--- src/rtl/usb_defs_pkg.sv ---
// usb_defs_pkg: USB bulk packet sizes and packetiser state encoding
package usb_defs_pkg;
  localparam int USB_FS_MAX_BULK = 64;
  localparam int USB_HS_MAX_BULK = 512;
  typedef enum logic {ST_XFER = 1'b0, ST_ZLP = 1'b1} state_t;
endpackage

--- src/rtl/axis_usb_packetiser_if.sv ---
// axis_usb_packetiser_if: byte-wide AXI-Stream link with keep and last
interface axis_usb_packetiser_if #(parameter int WIDTH = 8);
  logic             tvalid;
  logic             tready;
  logic             tlast;
  logic             tkeep;
  logic [WIDTH-1:0] tdata;
  modport master(output tvalid, tlast, tkeep, tdata, input tready);
  modport slave(input tvalid, tlast, tkeep, tdata, output tready);
endinterface

--- src/rtl/axis_skid_register.sv ---
// axis_skid_register: 2-entry register slice with registered upstream ready
module axis_skid_register #(
  parameter int W = 10
) (
  input  logic         clock,
  input  logic         reset_n,
  input  logic         in_valid,
  output logic         in_ready,
  input  logic [W-1:0] in_data,
  output logic         out_valid,
  input  logic         out_ready,
  output logic [W-1:0] out_data
);
  logic         skid_valid, skid_valid_n, load, accept;
  logic [W-1:0] skid_data;
  assign load   = !out_valid || out_ready;
  assign accept = in_valid && in_ready;
  always_comb skid_valid_n = load ? 1'b0 : (skid_valid || accept);
  always_ff @(posedge clock) begin
    if (!reset_n) begin
      out_valid  <= 1'b0;
      out_data   <= '0;
      skid_valid <= 1'b0;
      skid_data  <= '0;
      in_ready   <= 1'b0;
    end else begin
      skid_valid <= skid_valid_n;
      in_ready   <= !skid_valid_n;
      if (load) begin
        out_valid <= skid_valid || accept;
        if (skid_valid) out_data <= skid_data;
        else if (accept) out_data <= in_data;
      end else if (accept) begin
        skid_data <= in_data;
      end
    end
  end
endmodule

--- src/rtl/axis_usb_packetiser.sv ---
// axis_usb_packetiser: cuts AXI-Stream frames into USB bulk-IN packets, adding a ZLP
module axis_usb_packetiser
  import usb_defs_pkg::*;
#(
  parameter int WIDTH   = 8,
  parameter int MAX_PKT = USB_HS_MAX_BULK,
  parameter int ZLP_EN  = 1
) (
  input logic                  clock,
  input logic                  reset_n,
  axis_usb_packetiser_if.slave  s,
  axis_usb_packetiser_if.master m
);
  localparam int CW = $clog2(MAX_PKT);
  state_t           state, state_n;
  logic [CW-1:0]    count, count_n;
  logic             zlp_loaded, zlp_loaded_n;
  logic             in_valid, in_ready, out_valid, pkt_end, full_pkt;
  logic [WIDTH+1:0] in_data, out_data;
  assign full_pkt = count == CW'(MAX_PKT - 1);
  assign pkt_end  = s.tlast || full_pkt;
  assign s.tready = state == ST_XFER && in_ready;
  // In ZLP the slice input carries the single zero-length beat, queued behind the final data beat
  always_comb begin
    in_valid     = state == ST_XFER ? s.tvalid : !zlp_loaded;
    in_data      = state == ST_XFER ? {1'b1, pkt_end, s.tdata} : {2'b01, {WIDTH{1'b0}}};
    state_n      = state;
    count_n      = count;
    zlp_loaded_n = zlp_loaded;
    if (state == ST_XFER && s.tvalid && s.tready) begin
      count_n = pkt_end ? '0 : count + 1'b1;
      if (s.tlast && full_pkt && ZLP_EN != 0) state_n = ST_ZLP;
    end
    if (state == ST_ZLP) begin
      if (in_valid && in_ready) zlp_loaded_n = 1'b1;
      if (zlp_loaded && out_valid && m.tready && !out_data[WIDTH+1]) begin
        state_n      = ST_XFER;
        zlp_loaded_n = 1'b0;
      end
    end
  end
  always_ff @(posedge clock) begin
    if (!reset_n) begin
      state      <= ST_XFER;
      count      <= '0;
      zlp_loaded <= 1'b0;
    end else begin
      state      <= state_n;
      count      <= count_n;
      zlp_loaded <= zlp_loaded_n;
    end
  end
  axis_skid_register #(.W(WIDTH + 2)) u_skid (
    .clock    (clock),
    .reset_n  (reset_n),
    .in_valid (in_valid),
    .in_ready (in_ready),
    .in_data  (in_data),
    .out_valid(out_valid),
    .out_ready(m.tready),
    .out_data (out_data)
  );
  assign m.tvalid = out_valid;
  assign {m.tkeep, m.tlast, m.tdata} = out_data;
endmodule

--- src/flat_wrapper.sv ---
// flat-port wrapper written by rule: the top's interface ports become plain ports
module axis_usb_packetiser_flat import usb_defs_pkg::*;
#(
  parameter int WIDTH   = 8,
  parameter int MAX_PKT = USB_HS_MAX_BULK,
  parameter int ZLP_EN  = 1
)
  (clock, reset_n, s_tvalid, s_tlast, s_tkeep, s_tdata, s_tready, m_tvalid, m_tlast, m_tkeep, m_tdata, m_tready);
  axis_usb_packetiser_if #(.WIDTH(WIDTH)) s_i ();
  axis_usb_packetiser_if #(.WIDTH(WIDTH)) m_i ();
  input logic clock;
  input logic reset_n;
  input wire logic [$bits(s_i.tvalid)-1:0] s_tvalid;
  input wire logic [$bits(s_i.tlast)-1:0] s_tlast;
  input wire logic [$bits(s_i.tkeep)-1:0] s_tkeep;
  input wire logic [$bits(s_i.tdata)-1:0] s_tdata;
  output wire logic [$bits(s_i.tready)-1:0] s_tready;
  output wire logic [$bits(m_i.tvalid)-1:0] m_tvalid;
  output wire logic [$bits(m_i.tlast)-1:0] m_tlast;
  output wire logic [$bits(m_i.tkeep)-1:0] m_tkeep;
  output wire logic [$bits(m_i.tdata)-1:0] m_tdata;
  input wire logic [$bits(m_i.tready)-1:0] m_tready;
  assign s_i.tvalid = s_tvalid;
  assign s_i.tlast = s_tlast;
  assign s_i.tkeep = s_tkeep;
  assign s_i.tdata = s_tdata;
  assign s_tready = s_i.tready;
  assign m_tvalid = m_i.tvalid;
  assign m_tlast = m_i.tlast;
  assign m_tkeep = m_i.tkeep;
  assign m_tdata = m_i.tdata;
  assign m_i.tready = m_tready;
  axis_usb_packetiser #(.WIDTH(WIDTH), .MAX_PKT(MAX_PKT), .ZLP_EN(ZLP_EN)) u_core (.clock(clock), .reset_n(reset_n), .s(s_i), .m(m_i));
endmodule
--- config.mk ---
export PLATFORM = ihp-sg13g2
export DESIGN_NAME = axis_usb_packetiser_flat
export DESIGN_NICKNAME = d
export VERILOG_FILES = /design/src/rtl/usb_defs_pkg.sv /design/src/rtl/axis_usb_packetiser_if.sv /design/src/rtl/axis_skid_register.sv /design/src/rtl/axis_usb_packetiser.sv /design/src/flat_wrapper.sv
export SDC_FILE = /design/constraint.sdc
export NUM_CORES = 1
export LEC_CHECK = 0
export CAP_MARGIN = 25
export CORE_UTILIZATION = 25
export DETAILED_ROUTE_END_ITERATION = 8
export DONT_BUFFER_PORTS = 1
export PLACE_DENSITY = 0.41
export SYNTH_ARGS = -nofsm -noshare
export SYNTH_HDL_FRONTEND = slang
export SYNTH_HIERARCHICAL = 1
export SYNTH_SLANG_ARGS = --single-unit
--- constraint.sdc ---
create_clock -name clock -period 1.23 [get_ports clock]
set_input_delay 0.246 -clock clock [delete_from_list [all_inputs] [get_ports clock]]
set_output_delay 0.246 -clock clock [all_outputs]
set_load 0.02 [all_outputs]
==> parameters.txt, run 1 <==
Parameter                              Value

Detailed routing
  Routed vias/inst ... 5.614
  Initial detailed-routing violation count ... 56
  Vias ... 1381
  Routed WL per cell ... 23.06 um
  Detailed Routing Iterations Pass 1 ... 4
  Post-detailed-route DRC marker count ... 0
  Detail Route Antenna Nets ... 0
  Total detailed-routing wirelength ... 5673 um

STA
  Setup violation total in the final timing report ... 0
  Number of max-fanout violations in the final report ... 0
  Final slew viol count ... 0
  Fin crit share ... 88.64%
  Setup repair after global routing missed its margin ... no
  Maximum achievable frequency ... 917.2 MHz
  Worst setup slack after layout ... 0.1397 ns
  Actual transition at the worst max-transition pin ... 0.2495 ns
  Setup tns final ... 0 ns
  Final Hold Fails ... 0
  Final critical path time including I/O delays and setup ... 1.090 ns
  Worst relative slew slack ... 90.05%
  Largest clock skew in the final design ... 0.006002 ns

Min path
  Tightest Hold Check Type ... in -> reg
  Hold path cells ... 2
  Startpoint of the worst hold path ... reset_n
  Worst-case hold path end point ... u_core/u_skid/out_valid$_SDFFE_PN0P_

Critical path
  Worst R2R End ... u_core/u_skid/skid_data[4]$_SDFFE_PN0P_
  Critical path's slowest cell ... dfrbpq_1
  Setup slack of the worst register-to-register path ... 0.14 ns
  Arrival time of data at the critical path endpoint ... 1.19 ns
  Number of buffers and inverters on the critical path ... 3
  Nature of the critical path startpoint ... flop
  Slowest stage delay, CP ... 0.21 ns
  FF-to-FF Start ... u_core/state$_SDFF_PN0_
  Required time at the worst-slack endpoint ... 1.33 ns
  R2r worst-path depth ... 7
  Critical path cell sequence ... inv_1 > o21ai_1 > buf_1 > and2_1 > buf_2 > nand3_1 > a21oi_1
  Critical Setup Path Class ... reg -> reg
  Crit-path max FO ... 8
  Category of the worst setup path capture point ... flop
  Largest delay share family, worst path ... buffers and inverters

Floorplanning
  Number of placement rows ... 29
  TAP cells ... 0
  Width of the chip ... 148.6 um
  Die area ... 22090 um^2
  Die outline height ... 148.6 um
  Core Footprint ... 12420 um^2
  Starting density of the core ... 25.99%
  Number of ports placed on the die boundary ... 26

Clocking
  Total number of H-tree levels ... 3
  Clock-pin slew on the worst setup and hold paths ... 0.04 ns
  Number of clock sinks ... 34
  Deepest clock path buffer count ... 2
  TritonCTS Buffers ... 9
  Worst-Skew Late Latency ... 0.23 ns
  CTS tree ... built
  Clock Tree Root ... buf_4

Synth
  Post-synthesis sequential area ratio ... 51.60%
  Area contributors post-synth ... dfrbpq_1 52%, o21ai_1 7.0%, mux2_1 5.6%, xnor2_1 4.0%, nand4_1 3.7%
  Fraction of synthesized area in multiplexers ... 5.621%
  Per-instance average area after synthesis ... 16.72 um^2
  Synthesized flop and latch total ... 34
  Count of distinct cell types in the synthesized netlist ... 27
  Synth Instances ... 193
  Compound-Gate Fraction of Synth Area ... 11.07%
  Cell type with the highest aggregate area in the netlist ... dfrbpq_1
  Post-synthesis simple-gate area fraction ... 21.42%
  Synthesis Warnings ... 5
  Synthesized area ... 3228 um^2
  Leading post-synthesis cells by instance count ... 34 x dfrbpq_1, 25 x o21ai_1, 16 x nand2_1
  Most common cell in the synthesized netlist ... dfrbpq_1
  Top flip-flop cell by instance count after synthesis ... dfrbpq_1
  Xor/xnor cell area share of the yosys netlist ... 4.047%
  Portion of synthesized cell area occupied by the leading cell type ... 51.60%
  Main combinational cell family by area after synthesis ... simple AND/OR/NAND/NOR gates

Placed design
  Post-DP HPWL ... 4126 um
  Worst slack at placement ... 0.07300 ns
  Weighted congestion at the end of routability-driven global placement ... 0.4453
  Port Buffer Count ... 0

GRT
  Wire length of the first global-routing pass ... 9100 um
  Initial antenna violation count ... 0
  Remaining global-route overflow ... 0
  Via count of the first global-routing pass ... 1443
  Overall fraction of global-route tracks in use ... 3.948%
  Largest net degree at the start of global routing ... 28

Finish
  Fraction of layout cells with a size suffix above 1 ... 7.317%
  Net count reported at finish ... 256
  Area Overhead vs Synth ... 12.65%
  Number of antenna cells inserted ... 0

Power and ir drop
  Power density over cell area ... 611.7 nW/um^2
  Internal power summed over all cells ... 1.847 mW
  Register share of total power ... 69.6%
  Switching power ... 0.3764 mW
  Power share of the clock group ... 25.6%
  Static Leak ... 554.5 nW
  Gate power share ... 4.8%
  Sw Ratio ... 16.92%
  Worst IR drop on VDD ... 4.323 mV

Run
  Max Cap Violations ... 0

Status
  Result of the run ... complete, no violations
## area by class of cell
type | instances | area, um^2
clock inverters | 6 | 32.66
flip-flops and latches | 34 | 1666
fillers | 861 | 8782
clock buffers | 9 | 130.6
repair buffers | 19 | 147.0
multi-input cells | 135 | 1364
tie cells | 34 | 246.8
inverters | 9 | 48.99
## flip-flops by register name (all words and copies together), names as in the netlist
name	count
u_core/u_skid/skid_valid	1
u_core/u_skid/in_ready	1
u_core/zlp_loaded	1
u_core/u_skid/out_valid	1
u_core/count	9
u_core/u_skid/skid_data	10
u_core/u_skid/out_data	10
u_core/state	1
## routing by layer
layer,share of wire [%],up-vias,global-route usage [%],wire length (um)
Metal5,0,-,0,0
Metal4,1.2,0,0,70
Metal3,48,9,6.529,2728
Metal2,51,619,9.589,2875
Metal1,-,753,-,-
## cell usage in the layout (no fill, tap or decap), types with 2 or more instances in the layout
cell type  instances
dfrbpq_1          34
nor4_1             2
nand3_1           12
buf_1             14
nor3_1             3
nor2b_1            9
nor2_1            15
nand4_1           11
o21ai_1           25
buf_4              9
a21o_1             2
tiehi             34
nand2_2            2
inv_1             15
a21oi_1           10
and2_1             4
nand2_1           15
mux2_1            10
xnor2_1            9
buf_2              5
## cells by family (layout without fill, tap and decap cells)
kind of cell              count (synthesis)  after routing
and+or+nand+nor                          78             78
xor gates and xnor gates                  9              9
AOI/OAI and AO/OA                        38             38
other                                     2             34
DFF                                      34             34
buffers and inverters                    22             43
muxes                                    10             10
## how the worst max path moves through the flow
stage | startpoint | cells past startpoint | to
floorplan | u_core/count[1]$_SDFFE_PN0P_ | 5 | u_core/u_skid/out_data[8]$_SDFFE_PN0P_
global placement | u_core/state$_SDFF_PN0_ | 6 | u_core/u_skid/out_data[3]$_SDFFE_PN0P_
detailed placement | u_core/state$_SDFF_PN0_ | 6 | u_core/u_skid/out_data[6]$_SDFFE_PN0P_
CTS | u_core/state$_SDFF_PN0_ | 6 | u_core/u_skid/out_data[6]$_SDFFE_PN0P_
global route | u_core/state$_SDFF_PN0_ | 7 | u_core/u_skid/skid_data[4]$_SDFFE_PN0P_
finish | u_core/state$_SDFF_PN0_ | 7 | u_core/u_skid/skid_data[4]$_SDFFE_PN0P_
## through the flow
step           hold WS (ns)  cells  cell area [um^2]  power (mW)  utilization, %
3_3_place_gp         0.3019    230              3460       1.673           27.86
6_report             0.1043    246              3636       2.224           29.28
3_5_place_dp         0.3031    230              3460       1.673           27.86
2_1_floorplan        0.2802    225              3460       1.652               -
4_1_cts              0.1016    245              3623       2.252           29.18
5_1_grt             0.09850    246              3636       2.325           29.28
## timing repair
item	CTS	global route
resized for setup	0	2
setup endpoints to repair	0	8
setup buffers	0	1
hold buffers	0	0
hold endpoints to repair	0	0
## power groups by stage
stage / sequential (mW) / clock, mW / combinational [mW]
floorplan: 1.56 / 0 / 0.0884
global placement: 1.57 / 0 / 0.105
detailed placement: 1.57 / 0 / 0.105
CTS: 1.55 / 0.598 / 0.105
global route: 1.55 / 0.654 / 0.123
finish: 1.55 / 0.570 / 0.106
Note: power is estimated with default switching activity, not from simulation.
==> run 2: changes to the inputs <==
--- a/config.mk
+++ b/config.mk
@@ -9,6 +9,7 @@
 export CORE_UTILIZATION = 25
 export DETAILED_ROUTE_END_ITERATION = 8
 export DONT_BUFFER_PORTS = 1
+export MAX_ROUTING_LAYER = Metal4
 export PLACE_DENSITY = 0.41
 export SYNTH_ARGS = -nofsm -noshare
 export SYNTH_HDL_FRONTEND = slang
==> run 2 against run 1 <==
Effect of this change: sequential share of layout area barely moved; hold slack improved by 0.0016 ns; maximum frequency rose by 0.46%; wire length fell by 0.88%; critical path depth did not move; critical endpoint unchanged; largest power group unchanged.
==> parameters.txt, run 2 (synthesis results as in run 1) <==
Parameter                              Value

STA
  Setup tns final ... 0 ns
  Setup violation total in the final timing report ... 0
  Smallest hold slack ... 0.1059 ns
  Actual transition at the worst max-transition pin ... 0.2473 ns
  Final critical path time including I/O delays and setup ... 1.085 ns
  Worst relative slew slack ... 90.14%
  Largest clock skew in the final design ... 0.007262 ns
  Fin crit share ... 88.24%
  Maximum achievable frequency ... 921.4 MHz
  Setup repair after global routing missed its margin ... no
  Number of max-fanout violations in the final report ... 0
  Final slew viol count ... 0
  Final Hold Fails ... 0

Clocking
  Total number of H-tree levels ... 3
  CTS tree ... built
  Clock Tree Root ... buf_4
  Clock-pin slew on the worst setup and hold paths ... 0.04 ns
  TritonCTS Buffers ... 9
  Worst-Skew Late Latency ... 0.23 ns
  Number of clock sinks ... 34
  Deepest clock path buffer count ... 2

Status
  Result of the run ... complete, no violations

Finish
  Largest registers ... u_core/u_skid/out_data x10, u_core/u_skid/skid_data x10, u_core/count x9
  Final cell count without fillers ... 246
  Area Overhead vs Synth ... 12.59%
  Final Cell Area ... 3634 um^2
  Net count reported at finish ... 256
  Fraction of layout cells with a size suffix above 1 ... 6.911%
  Most used cells in the layout excluding fill and tap cells ... 34 x dfrbpq_1, 34 x tiehi, 25 x o21ai_1
  Number of antenna cells inserted ... 0

Detailed routing
  Post-detailed-route DRC marker count ... 0
  Total detailed-routing wirelength ... 5623 um
  Detail Route Antenna Nets ... 0
  Initial detailed-routing violation count ... 44
  Detailed Routing Iterations Pass 1 ... 4
  Routed vias/inst ... 5.569
  Routed WL per cell ... 22.86 um
  Vias ... 1370

Power and ir drop
  Worst IR drop on VDD ... 4.357 mV
  Power density over cell area ... 611.6 nW/um^2
  Static Leak ... 554.4 nW

Critical path
  Crit-path max FO ... 8
  Slowest stage delay, CP ... 0.21 ns
  Required time at the worst-slack endpoint ... 1.33 ns
  Critical path cell sequence ... inv_1 > o21ai_1 > buf_1 > and2_1 > buf_2 > nand3_1 > a21oi_1
  Setup slack of the worst register-to-register path ... 0.14 ns
  Arrival time of data at the critical path endpoint ... 1.19 ns
  Critical path's slowest cell ... dfrbpq_1
  R2r worst-path depth ... 7
  Worst R2R End ... u_core/u_skid/skid_data[4]$_SDFFE_PN0P_
  Critical path destination ... u_core/u_skid/skid_data[4]$_SDFFE_PN0P_
  Critical Setup Path Class ... reg -> reg
  Category of the worst setup path capture point ... flop
  FF-to-FF Start ... u_core/state$_SDFF_PN0_
  First element of the critical path ... u_core/state$_SDFF_PN0_
  Nature of the critical path startpoint ... flop

Floorplanning
  Die area ... 22090 um^2
  TAP cells ... 0
  Core Footprint ... 12420 um^2
  Die outline height ... 148.6 um
  Starting density of the core ... 25.99%
  Number of ports placed on the die boundary ... 26
  Width of the chip ... 148.6 um
  Number of placement rows ... 29

Run
  Max Cap Violations ... 0

Placed design
  Cell count after placement ... 230
  Post-DP HPWL ... 4126 um
  Weighted congestion at the end of routability-driven global placement ... 0.5485
  Placement-stage cell area ... 3460 um^2
  Port Buffer Count ... 0

GRT
  Remaining global-route overflow ... 0
  Overall fraction of global-route tracks in use ... 5.433%
  Via count of the first global-routing pass ... 1459
  Initial antenna violation count ... 0
  Wire length of the first global-routing pass ... 9072 um
  Largest net degree at the start of global routing ... 28

Min path
  Tightest Hold Check Type ... in -> reg
## run 2: final cells by class
type                            instances  area (um^2)
Clock buffer                            9        130.6
Clock inverter                          6        32.66
Fill cell                             862         8784
Inverter                                9        48.99
Multi-Input combinational cell        135         1364
Sequential cell                        34         1666
Tie cell                               34        246.8
Timing Repair Buffer                   19        145.2
## run 2: worst min path at each step
stage,from,end,depth (start not counted)
4_1_cts,reset_n,u_core/u_skid/out_valid$_SDFFE_PN0P_,2
6_report,reset_n,u_core/u_skid/out_valid$_SDFFE_PN0P_,2
3_5_place_dp,u_core/u_skid/skid_data[5]$_SDFFE_PN0P_,u_core/u_skid/skid_data[5]$_SDFFE_PN0P_,2
5_1_grt,reset_n,u_core/u_skid/out_valid$_SDFFE_PN0P_,2
2_1_floorplan,u_core/u_skid/skid_data[7]$_SDFFE_PN0P_,u_core/u_skid/skid_data[7]$_SDFFE_PN0P_,2
3_3_place_gp,u_core/u_skid/skid_data[6]$_SDFFE_PN0P_,u_core/u_skid/skid_data[6]$_SDFFE_PN0P_,2
## run 2: report_power, final
part	switching [mW]	internal (mW)
sequential	0.0220	1.53
combinational	0.0672	0.0384
clock	0.286	0.282
total	0.375	1.85
## run 2: through the flow
stage          setup slack (ns)  power, mW  util, %
3_5_place_dp            0.07300      1.673    27.86
6_report                 0.1447      2.223    29.27
4_1_cts                 0.05713      2.252    29.18
3_3_place_gp            0.09201      1.673    27.86
5_1_grt                0.003566      2.323    29.27
2_1_floorplan            0.2469      1.652        -
## run 2: per-layer routing
metal	wire length, um	global-route usage (%)	up-vias	part of all wire [%]
Metal5	0	-	-	0
Metal2	2779	9.339	600	49
Metal4	125	0	0	2.2
Metal3	2718	6.610	15	48
Metal1	-	-	755	-
## run 2: repair_timing
item,4_1_cts,5_1_grt
hold buffers,0,0
setup endpoints to repair,0,8
setup buffers,0,1
resized for setup,0,1
## run 2: worst max-delay path: cells and delay by family (launching register included)
kind	cells	cell delay (ns)
flops	1	0.21
compound gates	2	0.20
simple gates	2	0.21
buf+inv	3	0.33
==> run 3: changes to the inputs <==
==> constraint.sdc (replaced) <==
create_clock -name clock -period 1.23 [get_ports clock]
set_input_delay 0.0615 -clock clock [delete_from_list [all_inputs] [get_ports clock]]
set_output_delay 0.0615 -clock clock [all_outputs]
set_load 0.02 [all_outputs]
==> run 3 against run 2 <==
Effect of this change: sequential power barely moved; first-iteration DRC count fell by 45%; register-to-register slack improved by 0.02 ns; wire length rose by 3.0%; hold slack got worse by 0.090 ns; core utilization rose by 0.80 points.
==> parameters.txt, run 3 (synthesis results as in run 1) <==
Parameter                              Value

Status
  Result of the run ... complete, no violations

Clocking
  Total number of H-tree levels ... 3
  Worst-Skew Late Latency ... 0.22 ns
  Number of clock sinks ... 34
  CTS tree ... built
  Number of setup buffers added after CTS ... 0
  Deepest clock path buffer count ... 2
  TritonCTS Buffers ... 9
  Clock-pin slew on the worst setup and hold paths ... 0.04 ns
  Clock Tree Root ... buf_4

GRT
  Via count of the first global-routing pass ... 1498
  Overall fraction of global-route tracks in use ... 5.382%
  Initial antenna violation count ... 0
  Wire length of the first global-routing pass ... 9144 um
  Largest net degree at the start of global routing ... 26
  Remaining global-route overflow ... 0

Finish
  Largest registers ... u_core/u_skid/out_data x10, u_core/u_skid/skid_data x10, u_core/count x9
  Area Overhead vs Synth ... 15.68%
  Most used cells in the layout excluding fill and tap cells ... 34 x dfrbpq_1, 34 x tiehi, 25 x o21ai_1
  Number of antenna cells inserted ... 0
  Fraction of layout cells with a size suffix above 1 ... 7.451%
  Filler Cells Inserted ... 851
  Net count reported at finish ... 265

Critical path
  Slowest stage delay, CP ... 0.21 ns
  Category of the worst setup path capture point ... flop
  Number of buffers and inverters on the critical path ... 0
  Critical path's slowest cell ... dfrbpq_1
  Critical Setup Path Class ... reg -> reg
  Required time at the worst-slack endpoint ... 1.33 ns
  Nature of the critical path startpoint ... flop
  Critical path cell sequence ... nand2_1 > or3_1 > o21ai_1 > mux2_1 > nand4_1 > o21ai_1
  Largest delay share family, worst path ... simple AND/OR/NAND/NOR gates
  CP dominant cell by count ... o21ai_1
  Crit-path max FO ... 3
  Setup slack of the worst register-to-register path ... 0.17 ns
  Arrival time of data at the critical path endpoint ... 1.16 ns

Detailed routing
  Detail Route Antenna Nets ... 0
  Initial detailed-routing violation count ... 24
  Total detailed-routing wirelength ... 5793 um
  Routed vias/inst ... 5.369
  Post-detailed-route DRC marker count ... 0
  Detailed Routing Iterations Pass 1 ... 2
  Routed WL per cell ... 22.72 um
  Vias ... 1369

Floorplanning
  Width of the chip ... 148.6 um
  TAP cells ... 0
  Starting density of the core ... 25.99%
  Number of placement rows ... 29
  Core Footprint ... 12420 um^2
  Die outline height ... 148.6 um
  Number of ports placed on the die boundary ... 26
  Die area ... 22090 um^2

STA
  Final slew viol count ... 0
  Maximum achievable frequency ... 943.1 MHz
  Smallest hold slack ... 0.01589 ns
  Setup violation total in the final timing report ... 0
  Actual transition at the worst max-transition pin ... 0.2495 ns
  Largest clock skew in the final design ... 0.003300 ns
  Number of max-fanout violations in the final report ... 0
  Setup tns final ... 0 ns
  Worst relative slew slack ... 90.05%
  Final Hold Fails ... 0
  Final critical path time including I/O delays and setup ... 1.060 ns
  Setup repair after global routing missed its margin ... no
  Fin crit share ... 86.21%

Power and ir drop
  Register share of total power ... 69.5%
  Internal power summed over all cells ... 1.856 mW
  Sw Ratio ... 16.69%
  Power density over cell area ... 596.7 nW/um^2
  Static Leak ... 550.2 nW
  Worst IR drop on VDD ... 3.773 mV
  Gate power share ... 5.5%
  Power share of the clock group ... 25.0%
  Switching power ... 0.3719 mW

Min path
  Tightest Hold Check Type ... in -> reg

Placed design
  Weighted congestion at the end of routability-driven global placement ... 0.5485
  Port Buffer Count ... 0
  Post-DP HPWL ... 4170 um

Run
  Max Cap Violations ... 0
run 3: cell types whose count changed in the layout (fill, tap and decap cells not counted), sizes merged:
cell         previous run  this run
buf                    28        34
dlygate4sd3             0         3
run 3: final cells by class:
class / instances / area [um^2] / share of cell area [%]
Sequential cell: 34 / 1666 / 44.61
Multi-Input combinational cell: 135 / 1363 / 36.49
Tie cell: 34 / 246.8 / 6.608
Timing Repair Buffer: 28 / 244.9 / 6.560
Clock buffer: 9 / 130.6 / 3.499
Inverter: 9 / 50.80 / 1.361
Clock inverter: 6 / 32.66 / 0.8746
run 3: what timing repair did:
action                                 CTS  global route
hold buffers                             3             0
resized for setup                        0             6
endpoints found under the hold margin   18             0
setup endpoints to repair                0            16
run 3: stage by stage:
stage                     cells  instance area, um^2  setup WS, ns  utilization, %  power, mW
after floorplan             225                 3460        0.2469               -      1.652
after global placement      233                 3478        0.1352           28.01      1.672
after detailed placement    233                 3478        0.1224           28.01      1.673
after CTS                   251                 3690       0.09389           29.72      2.254
after global routing        255                 3734       0.03871           30.07      2.322
final                       255                 3734        0.1696           30.07      2.228
run 3: metal layers:
layer,GRT usage (%),vias up,wire [um]
Metal1,-,773,-
Metal2,9.047,594,2995
Metal3,6.706,2,2790
Metal4,0,0,7
Metal5,-,-,0
run 3: power groups by stage:
stage                     combinational [mW]  clock (mW)  sequential [mW]
after detailed placement               0.105           0             1.57
after floorplan                       0.0884           0             1.56
after CTS                              0.119       0.586             1.55
after global routing                   0.141       0.631             1.55
after global placement                 0.105           0             1.57
final                                  0.123       0.556             1.55
run 3: final timing paths:
kind / from / endpoint / cells past startpoint
max: u_core/count[4]$_SDFFE_PN0P_ / u_core/u_skid/out_data[8]$_SDFFE_PN0P_ / 6
min: reset_n / u_core/state$_SDFF_PN0_ / 3
max reg2reg: u_core/count[4]$_SDFFE_PN0P_ / u_core/u_skid/out_data[8]$_SDFFE_PN0P_ / 6
min reg2reg: u_core/u_skid/skid_data[5]$_SDFFE_PN0P_ / u_core/u_skid/skid_data[5]$_SDFFE_PN0P_ / 2
run 3: tightest hold or removal path, delay by kind of cell:
family	cells	cell delay (ns)
AO/OA/AOI/OAI	2	0.11
AND/OR/NAND/NOR	1	0.03
